Note: the PDK is modified. The flow below ran on ASAP7 with modified .lib files, in which the cells' delays, pin capacitances and power were randomly rescaled. The results are therefore not those of the original ASAP7. The other PDK files (.lef, .gds, wire RC) are unchanged.

==> config.mk <==
export PLATFORM = asap7
export DESIGN_NAME = paralelo_serial_phy_tx_flat
export DESIGN_NICKNAME = d
export VERILOG_FILES = /design/src/rtl/paralelo_serial_phy_tx_pkg.sv /design/src/rtl/paralelo_serial_phy_tx_if.sv /design/src/rtl/paralelo_serial_phy_tx_shifter.sv /design/src/rtl/paralelo_serial_phy_tx.sv /design/src/flat_wrapper.sv
export SDC_FILE = /design/constraint.sdc
export NUM_CORES = 1
export LEC_CHECK = 0
export ABC_AREA = 0
export BUFFER_PORTS_ARGS = -buffer_cell BUFx2_ASAP7_75t_R
export CAP_MARGIN = 20
export CORE_MARGIN = 2.5
export CORE_UTILIZATION = 28
export CORNER = WC
export DETAILED_ROUTE_END_ITERATION = 7
export PLACE_DENSITY_LB_ADDON = 0.1
export SLEW_MARGIN = 25
export SYNTH_ARGS = -nofsm -noshare
export SYNTH_HDL_FRONTEND = slang
export SYNTH_SLANG_ARGS = --single-unit
export WC_NLDM_LIB_FILES = /design/modified/asap7sc7p5t_AO_RVT_SS_nldm_211120.lib /design/modified/asap7sc7p5t_INVBUF_RVT_SS_nldm_220122.lib /design/modified/asap7sc7p5t_OA_RVT_SS_nldm_211120.lib /design/modified/asap7sc7p5t_SIMPLE_RVT_SS_nldm_211120.lib /design/modified/asap7sc7p5t_SEQ_RVT_SS_nldm_220123.lib
==> constraint.sdc <==
# times in ps, capacitances in fF
create_clock -name clk_32f -period 290 [get_ports clk_32f]
set_clock_uncertainty 5 [all_clocks]
set_input_delay 29 -clock clk_32f [delete_from_list [all_inputs] [get_ports clk_32f]]
set_output_delay 29 -clock clk_32f [all_outputs]
set_load 0.5 [all_outputs]
==> src/rtl/paralelo_serial_phy_tx_pkg.sv <==
// rtl/paralelo_serial_phy_tx_pkg.sv - shared PHY constants and state encoding
// Purpose: alignment byte, default sync length and link state encoding,
//          shared by the TX serializer and the matching RX deserializer.
package paralelo_serial_phy_tx_pkg;

  localparam logic [7:0] PHY_COMMA       = 8'hBC;
  localparam int         PHY_SYNC_COMMAS = 4;

  typedef enum logic {
    ST_SYNC   = 1'b0,
    ST_ACTIVE = 1'b1
  } phy_state_e;

endpackage

==> src/rtl/paralelo_serial_phy_tx_if.sv <==
// rtl/paralelo_serial_phy_tx_if.sv - byte-in / bit-out link interface
// Purpose: groups the parallel byte handshake and the serial/status outputs.
// Signals:
//   data_in  [7:0] byte to transmit         (master -> slave)
//   valid_in       data_in is valid         (master -> slave)
//   ready          byte accepted when valid (slave -> master)
//   data_out       serial stream, MSB first (slave -> master)
//   active         sync complete            (slave -> master)
interface paralelo_serial_phy_tx_if;

  logic [7:0] data_in;
  logic       valid_in;
  logic       ready;
  logic       data_out;
  logic       active;

  modport master (
    output data_in,
    output valid_in,
    input  ready,
    input  data_out,
    input  active
  );

  modport slave (
    input  data_in,
    input  valid_in,
    output ready,
    output data_out,
    output active
  );

endinterface

==> src/rtl/paralelo_serial_phy_tx_shifter.sv <==
// rtl/paralelo_serial_phy_tx_shifter.sv - 8-bit load/shift serializer
// Purpose: shifts a byte out MSB first; a load replaces the shift in that cycle.
// Ports:
//   clk_32f      bit clock
//   reset_L      asynchronous active-low reset (register returns to COMMA)
//   load_i       load load_data_i instead of shifting
//   load_data_i  byte to load
//   data_o       serial output, always the register MSB
module phy_tx_shifter #(
  parameter logic [7:0] COMMA = 8'hBC
) (
  input  logic       clk_32f,
  input  logic       reset_L,
  input  logic       load_i,
  input  logic [7:0] load_data_i,
  output logic       data_o
);

  logic [7:0] sreg_q;
  logic [7:0] sreg_d;

  always_comb begin
    sreg_d = {sreg_q[6:0], 1'b0};
    if (load_i) begin
      sreg_d = load_data_i;
    end
  end

  always_ff @(posedge clk_32f or negedge reset_L) begin
    if (!reset_L) begin
      sreg_q <= COMMA;
    end else begin
      sreg_q <= sreg_d;
    end
  end

  assign data_o = sreg_q[7];

endmodule

==> src/rtl/paralelo_serial_phy_tx.sv <==
// rtl/paralelo_serial_phy_tx.sv - parallel-to-serial PHY transmitter
// Purpose: sends SYNC_COMMAS+1 alignment commas after reset, then serializes
//          accepted bytes back-to-back, filling empty byte slots with COMMA.
// Ports:
//   clk_32f   bit clock, all state on its rising edge
//   reset_L   asynchronous active-low reset
//   phy       slave side of the link interface (data_in, valid_in, ready,
//             data_out, active)
module paralelo_serial_phy_tx
  import paralelo_serial_phy_tx_pkg::*;
#(
  parameter logic [7:0] COMMA       = PHY_COMMA,
  parameter int         SYNC_COMMAS = PHY_SYNC_COMMAS
) (
  input  logic                     clk_32f,
  input  logic                     reset_L,
  paralelo_serial_phy_tx_if.slave  phy
);

  localparam int SYNC_W = $clog2(SYNC_COMMAS + 1);
  localparam logic [SYNC_W-1:0] SYNC_LAST = SYNC_W'(SYNC_COMMAS - 1);

  phy_state_e        state_q, state_d;
  logic [2:0]        bit_cnt_q, bit_cnt_d;
  logic [SYNC_W-1:0] sync_cnt_q, sync_cnt_d;
  logic [7:0]        hold_q, hold_d;
  logic              hold_full_q, hold_full_d;

  logic       boundary;
  logic       accept;
  logic       load_hold;
  logic       ready_int;
  logic       active_int;
  logic [7:0] load_byte;

  // Last bit of the current byte: the shifter loads the next byte on this edge.
  assign boundary  = (bit_cnt_q == 3'd7);
  assign accept    = phy.valid_in && ready_int;
  // state_q is still SYNC at the SYNC->ACTIVE boundary, so that slot gets a comma.
  assign load_hold = boundary && (state_q == ST_ACTIVE) && hold_full_q;
  assign load_byte = load_hold ? hold_q : COMMA;

  // State register
  always_ff @(posedge clk_32f or negedge reset_L) begin
    if (!reset_L) begin
      state_q <= ST_SYNC;
    end else begin
      state_q <= state_d;
    end
  end

  // Next-state logic; ACTIVE is left only through reset
  always_comb begin
    state_d = state_q;
    if ((state_q == ST_SYNC) && boundary && (sync_cnt_q == SYNC_LAST)) begin
      state_d = ST_ACTIVE;
    end
  end

  // Outputs depend only on registers, never on valid_in
  always_comb begin
    active_int = (state_q == ST_ACTIVE);
    ready_int  = (state_q == ST_ACTIVE) && !hold_full_q;
  end

  // Datapath next-state
  always_comb begin
    bit_cnt_d   = bit_cnt_q + 3'd1;
    sync_cnt_d  = sync_cnt_q;
    hold_d      = hold_q;
    hold_full_d = hold_full_q;

    if ((state_q == ST_SYNC) && boundary && (sync_cnt_q != SYNC_LAST)) begin
      sync_cnt_d = sync_cnt_q + 1'b1;
    end

    if (load_hold) begin
      hold_full_d = 1'b0;
    end

    // An accept needs an empty hold, so it never collides with load_hold;
    // a byte accepted on a boundary waits for the following slot.
    if (accept) begin
      hold_d      = phy.data_in;
      hold_full_d = 1'b1;
    end
  end

  always_ff @(posedge clk_32f or negedge reset_L) begin
    if (!reset_L) begin
      bit_cnt_q   <= 3'd0;
      sync_cnt_q  <= '0;
      hold_q      <= 8'h00;
      hold_full_q <= 1'b0;
    end else begin
      bit_cnt_q   <= bit_cnt_d;
      sync_cnt_q  <= sync_cnt_d;
      hold_q      <= hold_d;
      hold_full_q <= hold_full_d;
    end
  end

  phy_tx_shifter #(
    .COMMA (COMMA)
  ) u_shifter (
    .clk_32f     (clk_32f),
    .reset_L     (reset_L),
    .load_i      (boundary),
    .load_data_i (load_byte),
    .data_o      (phy.data_out)
  );

  assign phy.ready  = ready_int;
  assign phy.active = active_int;

endmodule
==> src/flat_wrapper.sv <==
// flat-port wrapper written by rule: the top's interface ports become plain ports
module paralelo_serial_phy_tx_flat import paralelo_serial_phy_tx_pkg::*;
#(
  parameter logic [7:0] COMMA       = PHY_COMMA,
  parameter int         SYNC_COMMAS = PHY_SYNC_COMMAS
)
  (clk_32f, reset_L, phy_data_in, phy_valid_in, phy_ready, phy_data_out, phy_active);
  paralelo_serial_phy_tx_if phy_i ();
  input  logic clk_32f;
  input  logic reset_L;
  input wire logic [$bits(phy_i.data_in)-1:0] phy_data_in;
  input wire logic [$bits(phy_i.valid_in)-1:0] phy_valid_in;
  output wire logic [$bits(phy_i.ready)-1:0] phy_ready;
  output wire logic [$bits(phy_i.data_out)-1:0] phy_data_out;
  output wire logic [$bits(phy_i.active)-1:0] phy_active;
  assign phy_i.data_in = phy_data_in;
  assign phy_i.valid_in = phy_valid_in;
  assign phy_ready = phy_i.ready;
  assign phy_data_out = phy_i.data_out;
  assign phy_active = phy_i.active;
  paralelo_serial_phy_tx #(.COMMA(COMMA), .SYNC_COMMAS(SYNC_COMMAS)) u_core (.clk_32f(clk_32f), .reset_L(reset_L), .phy(phy_i));
endmodule
==> asap7_excerpts/config.mk <==
# From asap7/config.mk (excerpt)
# A value set with ?= is a default, which the design's own settings replace.
export DONT_USE_CELLS          = *x1p*_ASAP7* *xp*_ASAP7*
export DONT_USE_CELLS          += SDF* ICG*
export IO_PLACER_H             ?= M4
export IO_PLACER_V             ?= M5
export MIN_ROUTING_LAYER       ?= M2
export MIN_CLK_ROUTING_LAYER   ?= M4
export MAX_ROUTING_LAYER       ?= M7
==> asap7_excerpts/tech.lef <==
# From asap7/lef/asap7_tech_1x_201209.lef (excerpt)
LAYER M2
  TYPE ROUTING ;
  DIRECTION HORIZONTAL ;
  WIDTH 0.018 ;
  PITCH 0.045 0.036 ;
END M2
LAYER M3
  TYPE ROUTING ;
  DIRECTION VERTICAL ;
  PITCH 0.036 ;
  WIDTH 0.018 ;
END M3
LAYER M4
  TYPE ROUTING ;
  DIRECTION HORIZONTAL ;
  PITCH 0.048 ;
  WIDTH 0.024 ;
END M4
LAYER M5
  TYPE ROUTING ;
  DIRECTION VERTICAL ;
  PITCH 0.048 ;
  WIDTH 0.024 ;
END M5
LAYER M6
  TYPE ROUTING ;
  DIRECTION HORIZONTAL ;
  PITCH 0.064 ;
  WIDTH 0.032 ;
END M6
LAYER M7
  TYPE ROUTING ;
  DIRECTION VERTICAL ;
  PITCH 0.064 ;
  WIDTH 0.032 ;
  TYPE ROUTING ;
  DIRECTION VERTICAL ;
END M7
# From asap7/lef/asap7sc7p5t_28_R_1x_220121a.lef (excerpt)
SITE asap7sc7p5t
  CLASS CORE ;
  SIZE 0.054 BY 0.270 ;
END asap7sc7p5t
==> asap7_excerpts/setRC.tcl <==
# From asap7/setRC.tcl (excerpt)
# kohm/um and fF/um, for estimates until the routed wires are extracted.
set_layer_rc -layer M2 -resistance 4.62311E-02 -capacitance 1.84542E-01
set_layer_rc -layer M3 -resistance 3.63251E-02 -capacitance 1.53955E-01
set_layer_rc -layer M4 -resistance 2.03083E-02 -capacitance 1.89434E-01
set_layer_rc -layer M5 -resistance 1.93005E-02 -capacitance 1.71593E-01
set_layer_rc -layer M6 -resistance 1.18619E-02 -capacitance 1.76146E-01
set_layer_rc -layer M7 -resistance 1.25311E-02 -capacitance 1.47030E-01
set_wire_rc -signal -resistance 3.23151E-02 -capacitance 1.73323E-01
set_wire_rc -clock -resistance 5.13971E-02 -capacitance 1.44549E-01
==> asap7_excerpts/modified/cells.lib <==
/* modified .lib: these are not the original PDK's values */
/* An excerpt, not the whole library; the values are the modified ones that the flow read. Cells:
   for some kinds of gate, the type with the most instances after synthesis. Some cells of the worst
   setup path after layout are included. Some of that path's arcs have their delay table, with only
   the index points near the path's slews and loads. Further tables are examples, with their first
   few index points only. All files have the units and conditions of the first. Other cells,
   attributes and tables are omitted. */
/* /design/modified/asap7sc7p5t_AO_RVT_SS_nldm_211120.lib (modified) */
library (asap7sc7p5t_AO_RVT_SS_nldm_211120) {
  delay_model : table_lookup;
  capacitive_load_unit (1,ff);
  leakage_power_unit : "1pW";
  time_unit : "1ps";
  voltage_unit : "1V";
  nom_voltage : 0.63;
  lu_table_template (delay_template_7x7_x1) {
    variable_1 : input_net_transition;
    variable_2 : total_output_net_capacitance;
  }
  power_lut_template (power_template_7x7_x1) {
    variable_1 : input_transition_time;
    variable_2 : total_output_net_capacitance;
  }
  cell (AOI22x1_ASAP7_75t_R) {
    area : 0.1458;
    leakage_power () {
      value : 1780.99;
    }
    pin (Y) {
      direction : output;
      function : "(!A1 * !B1) + (!A1 * !B2) + (!A2 * !B1) + (!A2 * !B2)";
      timing () {
        related_pin : "A1";
        timing_sense : negative_unate;
        timing_type : combinational;
        cell_rise (delay_template_7x7_x1) {
          index_1 ("5, 10");
          index_2 ("0.72, 1.44, 2.88");
          values ( \
            "19.0016, 24.1095, 34.2227", \
            "20.6861, 25.6922, 35.8964" \
          );
        }
      }
      internal_power () {
        related_pin : "B2";
        when : "(!A1 * !A2 * B1)";
        rise_power (power_template_7x7_x1) {
          index_1 ("5, 10, 20");
          index_2 ("0.72, 1.44, 2.88");
          values ( \
            "0.422655, 0.425422, 0.427706", \
            "0.416801, 0.420481, 0.42489", \
            "0.409532, 0.413596, 0.419039" \
          );
        }
      }
    }
    pin (A1) {
      direction : input;
      capacitance : 1.10617;
      rise_capacitance : 1.10617;
      fall_capacitance : 1.09152;
    }
    pin (A2) {
      direction : input;
      capacitance : 1.25674;
      rise_capacitance : 1.25674;
      fall_capacitance : 1.25624;
    }
    pin (B1) {
      direction : input;
      capacitance : 1.00926;
      rise_capacitance : 1.00926;
      fall_capacitance : 1.00604;
    }
    pin (B2) {
      direction : input;
      capacitance : 1.16295;
      rise_capacitance : 1.15219;
      fall_capacitance : 1.16295;
    }
  }
}
/* /design/modified/asap7sc7p5t_INVBUF_RVT_SS_nldm_220122.lib (modified) */
library (asap7sc7p5t_INVBUF_RVT_SS_nldm_211120) {
  lu_table_template (delay_template_7x7_x1) {
    variable_1 : input_net_transition;
    variable_2 : total_output_net_capacitance;
  }
  cell (BUFx2_ASAP7_75t_R) {
    area : 0.0729;
    pin (Y) {
      direction : output;
      function : "A";
      timing () {
        related_pin : "A";
        timing_sense : positive_unate;
        timing_type : combinational;
        cell_rise (delay_template_7x7_x1) {
          index_1 ("5, 10, 20, 40");
          index_2 ("1.44, 2.88");
          values ( \
            "17.5731, 21.3875", \
            "18.939, 22.7704", \
            "21.5258, 25.3227", \
            "26.4254, 30.237" \
          );
        }
      }
    }
    pin (A) {
      direction : input;
      capacitance : 0.61793;
      rise_capacitance : 0.61793;
      fall_capacitance : 0.617777;
    }
  }
  cell (BUFx3_ASAP7_75t_R) {
    area : 0.08748;
    leakage_power () {
      value : 1555.87;
    }
    pin (Y) {
      direction : output;
      function : "A";
      timing () {
        related_pin : "A";
        timing_sense : positive_unate;
        timing_type : combinational;
        cell_rise (delay_template_7x7_x1) {
          index_1 ("20, 40, 80");
          index_2 ("2.88, 5.76, 11.52");
          values ( \
            "22.2315, 27.0518, 36.1588", \
            "27.0904, 31.889, 40.9895", \
            "34.1879, 39.1133, 48.2833" \
          );
        }
      }
    }
    pin (A) {
      direction : input;
      capacitance : 0.717003;
      rise_capacitance : 0.71694;
      fall_capacitance : 0.717003;
    }
  }
  cell (INVx1_ASAP7_75t_R) {
    area : 0.04374;
    leakage_power () {
      value : 374.794;
    }
    pin (Y) {
      direction : output;
      function : "!A";
    }
    pin (A) {
      direction : input;
      capacitance : 0.769759;
      rise_capacitance : 0.769759;
      fall_capacitance : 0.768889;
    }
  }
  cell (INVx2_ASAP7_75t_R) {
    area : 0.05832;
    pin (Y) {
      direction : output;
      function : "!A";
      timing () {
        related_pin : "A";
        timing_sense : negative_unate;
        timing_type : combinational;
        cell_rise (delay_template_7x7_x1) {
          index_1 ("40, 80, 160");
          index_2 ("1.44, 2.88");
          values ( \
            "17.3845, 23.699", \
            "22.9659, 31.7142", \
            "30.0618, 41.9683" \
          );
        }
      }
    }
    pin (A) {
      direction : input;
      capacitance : 1.47545;
      rise_capacitance : 1.47545;
      fall_capacitance : 1.47317;
    }
  }
}
/* /design/modified/asap7sc7p5t_OA_RVT_SS_nldm_211120.lib (modified) */
library (asap7sc7p5t_OA_RVT_SS_nldm_211120) {
  lu_table_template (delay_template_7x7_x1) {
    variable_1 : input_net_transition;
    variable_2 : total_output_net_capacitance;
  }
  cell (OA21x2_ASAP7_75t_R) {
    area : 0.10206;
    leakage_power () {
      value : 1497.41;
    }
    pin (Y) {
      direction : output;
      function : "(A1 * B) + (A2 * B)";
      timing () {
        related_pin : "A1";
        timing_sense : positive_unate;
        timing_type : combinational;
        cell_rise (delay_template_7x7_x1) {
          index_1 ("5, 10, 20");
          index_2 ("1.44, 2.88");
          values ( \
            "28.6874, 34.1995", \
            "30.142, 35.6617", \
            "33.4217, 38.915" \
          );
        }
      }
    }
    pin (A1) {
      direction : input;
      capacitance : 0.584826;
      rise_capacitance : 0.579497;
      fall_capacitance : 0.584826;
    }
    pin (A2) {
      direction : input;
      capacitance : 0.618933;
      rise_capacitance : 0.618933;
      fall_capacitance : 0.618045;
    }
    pin (B) {
      direction : input;
      capacitance : 0.606033;
      rise_capacitance : 0.606033;
      fall_capacitance : 0.599124;
    }
  }
}
/* /design/modified/asap7sc7p5t_SIMPLE_RVT_SS_nldm_211120.lib (modified) */
library (asap7sc7p5t_SIMPLE_RVT_SS_nldm_211120) {
  lu_table_template (delay_template_7x7_x1) {
    variable_1 : input_net_transition;
    variable_2 : total_output_net_capacitance;
  }
  power_lut_template (power_template_7x7_x1) {
    variable_1 : input_transition_time;
    variable_2 : total_output_net_capacitance;
  }
  cell (AND2x2_ASAP7_75t_R) {
    area : 0.08748;
    pin (Y) {
      direction : output;
      function : "(A * B)";
      timing () {
        related_pin : "A";
        timing_sense : positive_unate;
        timing_type : combinational;
        cell_rise (delay_template_7x7_x1) {
          index_1 ("20, 40");
          index_2 ("1.44, 2.88");
          values ( \
            "28.8201, 33.8577", \
            "33.1531, 38.1281" \
          );
        }
      }
    }
    pin (A) {
      direction : input;
      capacitance : 0.425121;
      rise_capacitance : 0.425121;
      fall_capacitance : 0.415296;
    }
    pin (B) {
      direction : input;
      capacitance : 0.465869;
      rise_capacitance : 0.465394;
      fall_capacitance : 0.465869;
    }
  }
  cell (AND4x1_ASAP7_75t_R) {
    area : 0.10206;
    leakage_power () {
      value : 677.866;
    }
    pin (Y) {
      direction : output;
      function : "(A * B * C * D)";
      internal_power () {
        related_pin : "D";
        rise_power (power_template_7x7_x1) {
          index_1 ("5, 10, 20");
          index_2 ("0.72, 1.44, 2.88");
          values ( \
            "0.087664, 0.0900903, 0.0932483", \
            "0.0856867, 0.0878842, 0.0910948", \
            "0.0827183, 0.0849502, 0.0880566" \
          );
        }
      }
    }
    pin (A) {
      direction : input;
      capacitance : 0.525408;
      rise_capacitance : 0.524783;
      fall_capacitance : 0.525408;
    }
    pin (B) {
      direction : input;
      capacitance : 0.485394;
      rise_capacitance : 0.485394;
      fall_capacitance : 0.477025;
    }
    pin (C) {
      direction : input;
      capacitance : 0.481944;
      rise_capacitance : 0.481944;
      fall_capacitance : 0.47212;
    }
    pin (D) {
      direction : input;
      capacitance : 0.500157;
      rise_capacitance : 0.500157;
      fall_capacitance : 0.489062;
    }
  }
  cell (NAND2x1_ASAP7_75t_R) {
    area : 0.08748;
    leakage_power () {
      value : 917.91;
    }
    pin (Y) {
      direction : output;
      function : "(!A) + (!B)";
      timing () {
        related_pin : "A";
        timing_sense : negative_unate;
        timing_type : combinational;
        cell_rise (delay_template_7x7_x1) {
          index_1 ("5, 10, 20");
          index_2 ("0.72, 1.44, 2.88");
          values ( \
            "11.6241, 15.3099, 22.5263", \
            "12.9009, 16.6184, 23.8647", \
            "15.6481, 19.343, 26.5896" \
          );
        }
      }
    }
    pin (A) {
      direction : input;
      capacitance : 0.952646;
      rise_capacitance : 0.952646;
      fall_capacitance : 0.919193;
    }
    pin (B) {
      direction : input;
      capacitance : 0.952177;
      rise_capacitance : 0.952083;
      fall_capacitance : 0.952177;
    }
  }
  cell (NOR2x1_ASAP7_75t_R) {
    area : 0.08748;
    leakage_power () {
      value : 1027.92;
    }
    pin (Y) {
      direction : output;
      function : "(!A * !B)";
      timing () {
        related_pin : "A";
        timing_sense : negative_unate;
        timing_type : combinational;
        cell_rise (delay_template_7x7_x1) {
          index_1 ("5, 10");
          index_2 ("0.72, 1.44");
          values ( \
            "14.0841, 18.7807", \
            "15.7326, 20.464" \
          );
        }
      }
    }
    pin (A) {
      direction : input;
      capacitance : 1.11884;
      rise_capacitance : 1.08658;
      fall_capacitance : 1.11884;
    }
    pin (B) {
      direction : input;
      capacitance : 1.13723;
      rise_capacitance : 1.13723;
      fall_capacitance : 1.13518;
    }
  }
  cell (OR3x1_ASAP7_75t_R) {
    area : 0.08748;
    leakage_power () {
      value : 889.288;
    }
    pin (Y) {
      direction : output;
      function : "(A) + (B) + (C)";
      timing () {
        related_pin : "A";
        timing_sense : positive_unate;
        timing_type : combinational;
        cell_rise (delay_template_7x7_x1) {
          index_1 ("5, 10");
          index_2 ("0.72, 1.44");
          values ( \
            "14.2456, 17.8545", \
            "15.537, 19.1637" \
          );
        }
      }
    }
    pin (A) {
      direction : input;
      capacitance : 0.664507;
      rise_capacitance : 0.664507;
      fall_capacitance : 0.663611;
    }
    pin (B) {
      direction : input;
      capacitance : 0.618193;
      rise_capacitance : 0.610214;
      fall_capacitance : 0.618193;
    }
    pin (C) {
      direction : input;
      capacitance : 0.618823;
      rise_capacitance : 0.608013;
      fall_capacitance : 0.618823;
    }
  }
  cell (TIEHIx1_ASAP7_75t_R) {
    area : 0.04374;
    leakage_power () {
      value : 0.733538;
    }
    pin (H) {
      direction : output;
      function : "1";
    }
  }
  cell (XOR2x2_ASAP7_75t_R) {
    area : 0.16038;
    leakage_power () {
      value : 2402.82;
    }
    pin (Y) {
      direction : output;
      function : "(A * !B) + (!A * B)";
      timing () {
        related_pin : "A";
        timing_sense : positive_unate;
        timing_type : combinational;
        when : "!B";
        cell_rise (delay_template_7x7_x1) {
          index_1 ("5, 10, 20");
          index_2 ("1.44, 2.88");
          values ( \
            "33.6925, 39.92", \
            "35.1781, 41.3923", \
            "37.7373, 43.9513" \
          );
        }
      }
    }
    pin (A) {
      direction : input;
      capacitance : 0.965871;
      rise_capacitance : 0.893198;
      fall_capacitance : 0.965871;
    }
    pin (B) {
      direction : input;
      capacitance : 1.02732;
      rise_capacitance : 1.02732;
      fall_capacitance : 1.01819;
    }
  }
}
/* /design/modified/asap7sc7p5t_SEQ_RVT_SS_nldm_220123.lib (modified) */
library (asap7sc7p5t_SEQ_RVT_SS_nldm_220123) {
  lu_table_template (delay_template_7x7) {
    variable_1 : input_net_transition;
    variable_2 : total_output_net_capacitance;
  }
  power_lut_template (passive_power_template_7x1) {
    variable_1 : input_transition_time;
  }
  cell (DFFASRHQNx1_ASAP7_75t_R) {
    area : 0.37908;
    leakage_power () {
      value : 2883.16;
    }
    pin (QN) {
      direction : output;
      function : "IQN";
      timing () {
        related_pin : "CLK";
        timing_sense : non_unate;
        timing_type : rising_edge;
        cell_fall (delay_template_7x7) {
          index_1 ("40, 80, 160");
          index_2 ("1.44, 2.88");
          values ( \
            "76.6005, 87.2602", \
            "84.8895, 95.55", \
            "96.6382, 107.295" \
          );
        }
      }
    }
    pin (CLK) {
      direction : input;
      capacitance : 0.381904;
      rise_capacitance : 0.381904;
      fall_capacitance : 0.381388;
      internal_power () {
        when : "(!D * !RESETN * !SETN * !QN)";
        rise_power (passive_power_template_7x1) {
          index_1 ("5, 10");
          values ( \
            "0.246231, 0.244407" \
          );
        }
      }
    }
    pin (D) {
      direction : input;
      capacitance : 0.464474;
      rise_capacitance : 0.464474;
      fall_capacitance : 0.45909;
    }
    pin (RESETN) {
      direction : input;
      capacitance : 0.619542;
      rise_capacitance : 0.619542;
      fall_capacitance : 0.616938;
    }
    pin (SETN) {
      direction : input;
      capacitance : 0.903241;
      rise_capacitance : 0.903241;
      fall_capacitance : 0.902792;
    }
    ff (IQN,IQNN) {
      clear : "!SETN";
      clocked_on : "CLK";
      next_state : "!D";
      preset : "!RESETN";
    }
  }
}
# results with the modified .lib
# --- The excerpt's cells in the synthesized netlist ---
synth_cells_by_type:
  columns: ["cell_type", "n", "total_area_um2"]
  rows:
  - ["DFFASRHQNx1", 24, 9.098]
  - ["INVx1", 12, 0.525]
  - ["AND4x1", 8, 0.816]
  - ["AOI22x1", 5, 0.729]
  - ["OR3x1", 5, 0.437]
  - ["OA21x2", 4, 0.408]
  - ["BUFx3", 3, 0.262]
  - ["AND2x2", 2, 0.175]
  - ["NOR2x1", 2, 0.175]
  - ["XOR2x2", 1, 0.160]
  - ["NAND2x1", 1, 0.087]
  - ["BUFx2", 1, 0.073]
  - ["INVx2", 1, 0.058]
  - ["TIEHIx1", 1, 0.044]
  - ["other types (9)", 18, 2.158]
  - ["all cells", 88, 15.207]

# --- Cell delays on the worst setup path of the routed design ---
# With extracted wires. A load is pins plus wire; the timer also models wire resistance, so a delay can differ from the table's value at that load.
layout_path_start:
  kind: "flip-flop to output port"
  launch_clock_arrival_ps: 50.6
layout_arcs:
  columns: ["cell_type", "pins", "edges", "wire_delay_in_ps", "input_transition_ps", "fanout", "load_fF", "arc_delay_ps"]
  rows:
  - ["DFFASRHQNx1", "CLK -> QN", "rise -> fall", 0.0, 40.1, 2, 2.16, 81.9]
  - ["INVx2", "A -> Y", "fall -> rise", 0.1, 40.0, 3, 2.29, 21.1]
  - ["BUFx3", "A -> Y", "rise -> rise", 0.1, 24.8, 7, 5.49, 27.5]
  - ["AND2x2", "A -> Y", "rise -> rise", 0.8, 24.1, 1, 0.71, 27.1]
  - ["BUFx2", "A -> Y", "rise -> rise", 0.1, 12.6, 1, 0.89, 18.1]
layout_path_end:
  arrival_ps: 227.5
  t_required_ps: 256.0
  slack_ps: 28.5

# results with the modified .lib
==> results.txt <==
Status -> completed
Worst IR drop on VDD -> 1.50 mV
Root buf cell -> BUFx2
Die area -> 153 um^2
Post-layout worst setup margin -> 28.5 ps
CP cell instances -> INVx2 -> BUFx3 -> AND2x2 -> BUFx2
M4 WL -> 23 um
Power share of the combinational group -> 0.161
P&R area growth vs syn -> 25.8%
Max stage delay on crit path -> 82 ps
Clock share of power -> 0.210
Longest Clk Path Bufs -> 2
Leak Pwr -> 0.105 uW
Startpoint types -> register
Row count -> 26
Int Pwr -> 107 uW
Mapped cell area -> 15.2 um^2
Yosys warnings -> 1
Syn_area_per_cell -> 0.173 um^2
Critical path type -> reg2out
Most numerous cell in the Yosys netlist -> DFFASRHQNx1
CP Max Fanout -> 7
Initial Utilization -> 0.297
Die X-Extent -> 12.4 um
Sw Ratio -> 0.266
Routed wire length -> 292 um
Drt first-iter violations -> 20
RSZ-0062 raised after global routing -> false
Final setup viols -> 0
Storage cell area -> 9.10 um^2
Number of iterations in the first detailed-routing pass -> 2
Maximum clock rate -> 3820 MHz
HPWL after DPL -> 226 um
Port-buffer cells -> 13
Synth top area cells -> DFFASRHQNx1, AND4x1, AOI22x1, INVx1, AO21x1
Fraction of layout cells with a size suffix above 1 -> 0.273
Post-Place Setup Slack -> 32.4 ps
Worst EP required -> 256 ps
First-pass GRT wire length -> 480 um
Leading area contributor after synthesis -> DFFASRHQNx1
Critical path depth -> 4
Vias per cell -> 5.15
CP delay by family, top -> flip-flops
Psw -> 38.8 uW
Crit-path slowest cell -> DFFASRHQNx1
Overall Global Routing Usage -> 0.0251
Nature of the critical path endpoint -> primary output
Vias in the first global route -> 973
CTS sink cnt -> 24
M3 Wirelength -> 141 um
WL M2 -> 113 um
Antenna Nets Post-Route -> 0
Worst-Margin Slew -> 116 ps
Core area -> 51.2 um^2
Async SR Flop Fraction -> 1.00
Hold WC Path Type -> in2async
CP bufs+invs -> 3
Max_slew headroom -> 0.636
Syn Inst Count -> 88
Clk slew on worst S/H paths -> 40 ps
# DRC -> 0
Max cap viols -> 0
CP Data Arrival Time -> 228 ps
Yosys cell types -> 23
Most frequent cells after synthesis -> DFFASRHQNx1, INVx1, AND4x1
FF+latch count, synth -> 24
Min Tclk post-route -> 262 ps
Num CTS Buffers -> 3
Ys flop type -> DFFASRHQNx1
Total Neg Setup Slack -> 0 ps
Endpoints failing hold -> 0
Final RePlAce weighted congestion -> 0.482
Total gr overflow -> 0
Final worst-path cycle share -> 0.902
PD cells -> 7630 nW/um^2
Register-to-register setup slack -> 30 ps
Multi-input gate area -> 5.00 um^2
# fillers -> 272
Antenna diode instance count -> 0
Worst-skew pair later-pin latency -> 51 ps
Seq/Total Area, Yosys -> 0.598
H-tree depth -> 1
# nets final -> 144
CTS tree -> done
DR WL/cell -> 1.59 um
Slew Viols, Final -> 0
Maximum number of pins on one net before global-route repair -> 25
Vias after detailed routing -> 948
Worst Reg-to-Reg Cells -> 4
IO Count -> 14
Area share of the largest cell type after synthesis -> 0.598
DIE HEIGHT -> 12.4 um
Sequential share of power -> 0.628
power groups by stage:
stage / Clock [uW] / Combinational [uW] / Sequential, uW
6_report: 30.7 / 23.6 / 91.7
2_1_floorplan: 0 / 17.0 / 93.0
4_1_cts: 32.3 / 23.7 / 91.8
3_3_place_gp: 0 / 23.3 / 93.9
5_1_grt: 34.2 / 25.3 / 92.2
3_5_place_dp: 0 / 23.4 / 93.9
state kept, by name (all words and copies together), names as in the netlist:
name                     flops
u_core.sync_cnt_q            3
u_core.hold_q                8
u_core.phy.active            1
u_core.bit_cnt_q             3
u_core.u_shifter.sreg_q      8
u_core.hold_full_q           1
repair_timing:
item	4_1_cts	5_1_grt
endpoints found under the setup margin	0	1
resized for setup	0	0
hold endpoints to repair	24	0
setup buffers	0	1
hold buffers	1	0
final cells by class:
type                            count  area share
Sequential cell                    24       0.476
Multi-Input combinational cell     45       0.261
Timing Repair Buffer               22      0.0846
Tap cell                           52      0.0793
Tie cell                           24      0.0549
Inverter                           13      0.0305
Clock buffer                        3      0.0114
Clock inverter                      1     0.00229
per-layer routing:
metal | share of wire | global-route usage
M2 | 0.39 | 0.0506
M3 | 0.48 | 0.0480
M4 | 0.079 | 0.0126
M5 | 0.048 | 0.0115
M6 | 0 | 0
M7 | 0 | 0
cells by family after synthesis:
logic type      Yosys count  share of synthesized area
compound gates           22                      0.169
xor+xnor                  1                     0.0105
buf+inv                  18                     0.0700
flops                    24                      0.598
other cells               1                    0.00288
simple gates             22                      0.150
final timing paths:
| check | start | to |
|---|---|---|
| setup / recovery | u_core.phy.active | phy_ready |
| hold / removal | reset_L | u_core.hold_q[5] |
| setup reg to reg | u_core.bit_cnt_q[1] | u_core.u_shifter.sreg_q[3] |
| hold reg to reg | u_core.u_shifter.sreg_q[6] | u_core.u_shifter.sreg_q[7] |
| max in group asynchronous | reset_L | u_core.u_shifter.sreg_q[2] |
| min in group clk_32f | phy_data_in[2] | u_core.hold_q[2] |
per-stage QoR:
stage          hold WS (ps)  utilization  instance area [um^2]  std cells  power (uW)
3_5_place_dp           51.6        0.366                  18.7        178         117
4_1_cts                2.76        0.372                  19.1        183         148
2_1_floorplan         -8.13            -                  16.2        111         110
6_report               2.21        0.374                  19.1        184         146
5_1_grt                4.01        0.374                  19.1        184         152
3_3_place_gp           51.6        0.366                  18.7        178         117
placed cells by master, fill, tap and decap left out:
| cell type | count |
|---|---|
| INVx2 | 1 |
| BUFx3 | 1 |
| AND2x2 | 2 |
| AND3x1 | 1 |
| AOI21x1 | 3 |
| OAI21x1 | 3 |
| OA21x2 | 4 |
| NOR3x2 | 1 |
| NAND2x1 | 1 |
| AOI22x1 | 5 |
| AO21x1 | 5 |
| DFFASRHQNx1 | 24 |
| OR4x2 | 1 |
| OR2x2 | 1 |
| BUFx2 | 24 |
| OAI22x1 | 2 |
| NOR2x1 | 2 |
| INVx1 | 13 |
| OR3x1 | 5 |
| XOR2x2 | 1 |
| AND4x1 | 8 |
| TIEHIx1 | 24 |
Power figures use the tool's default switching activity.
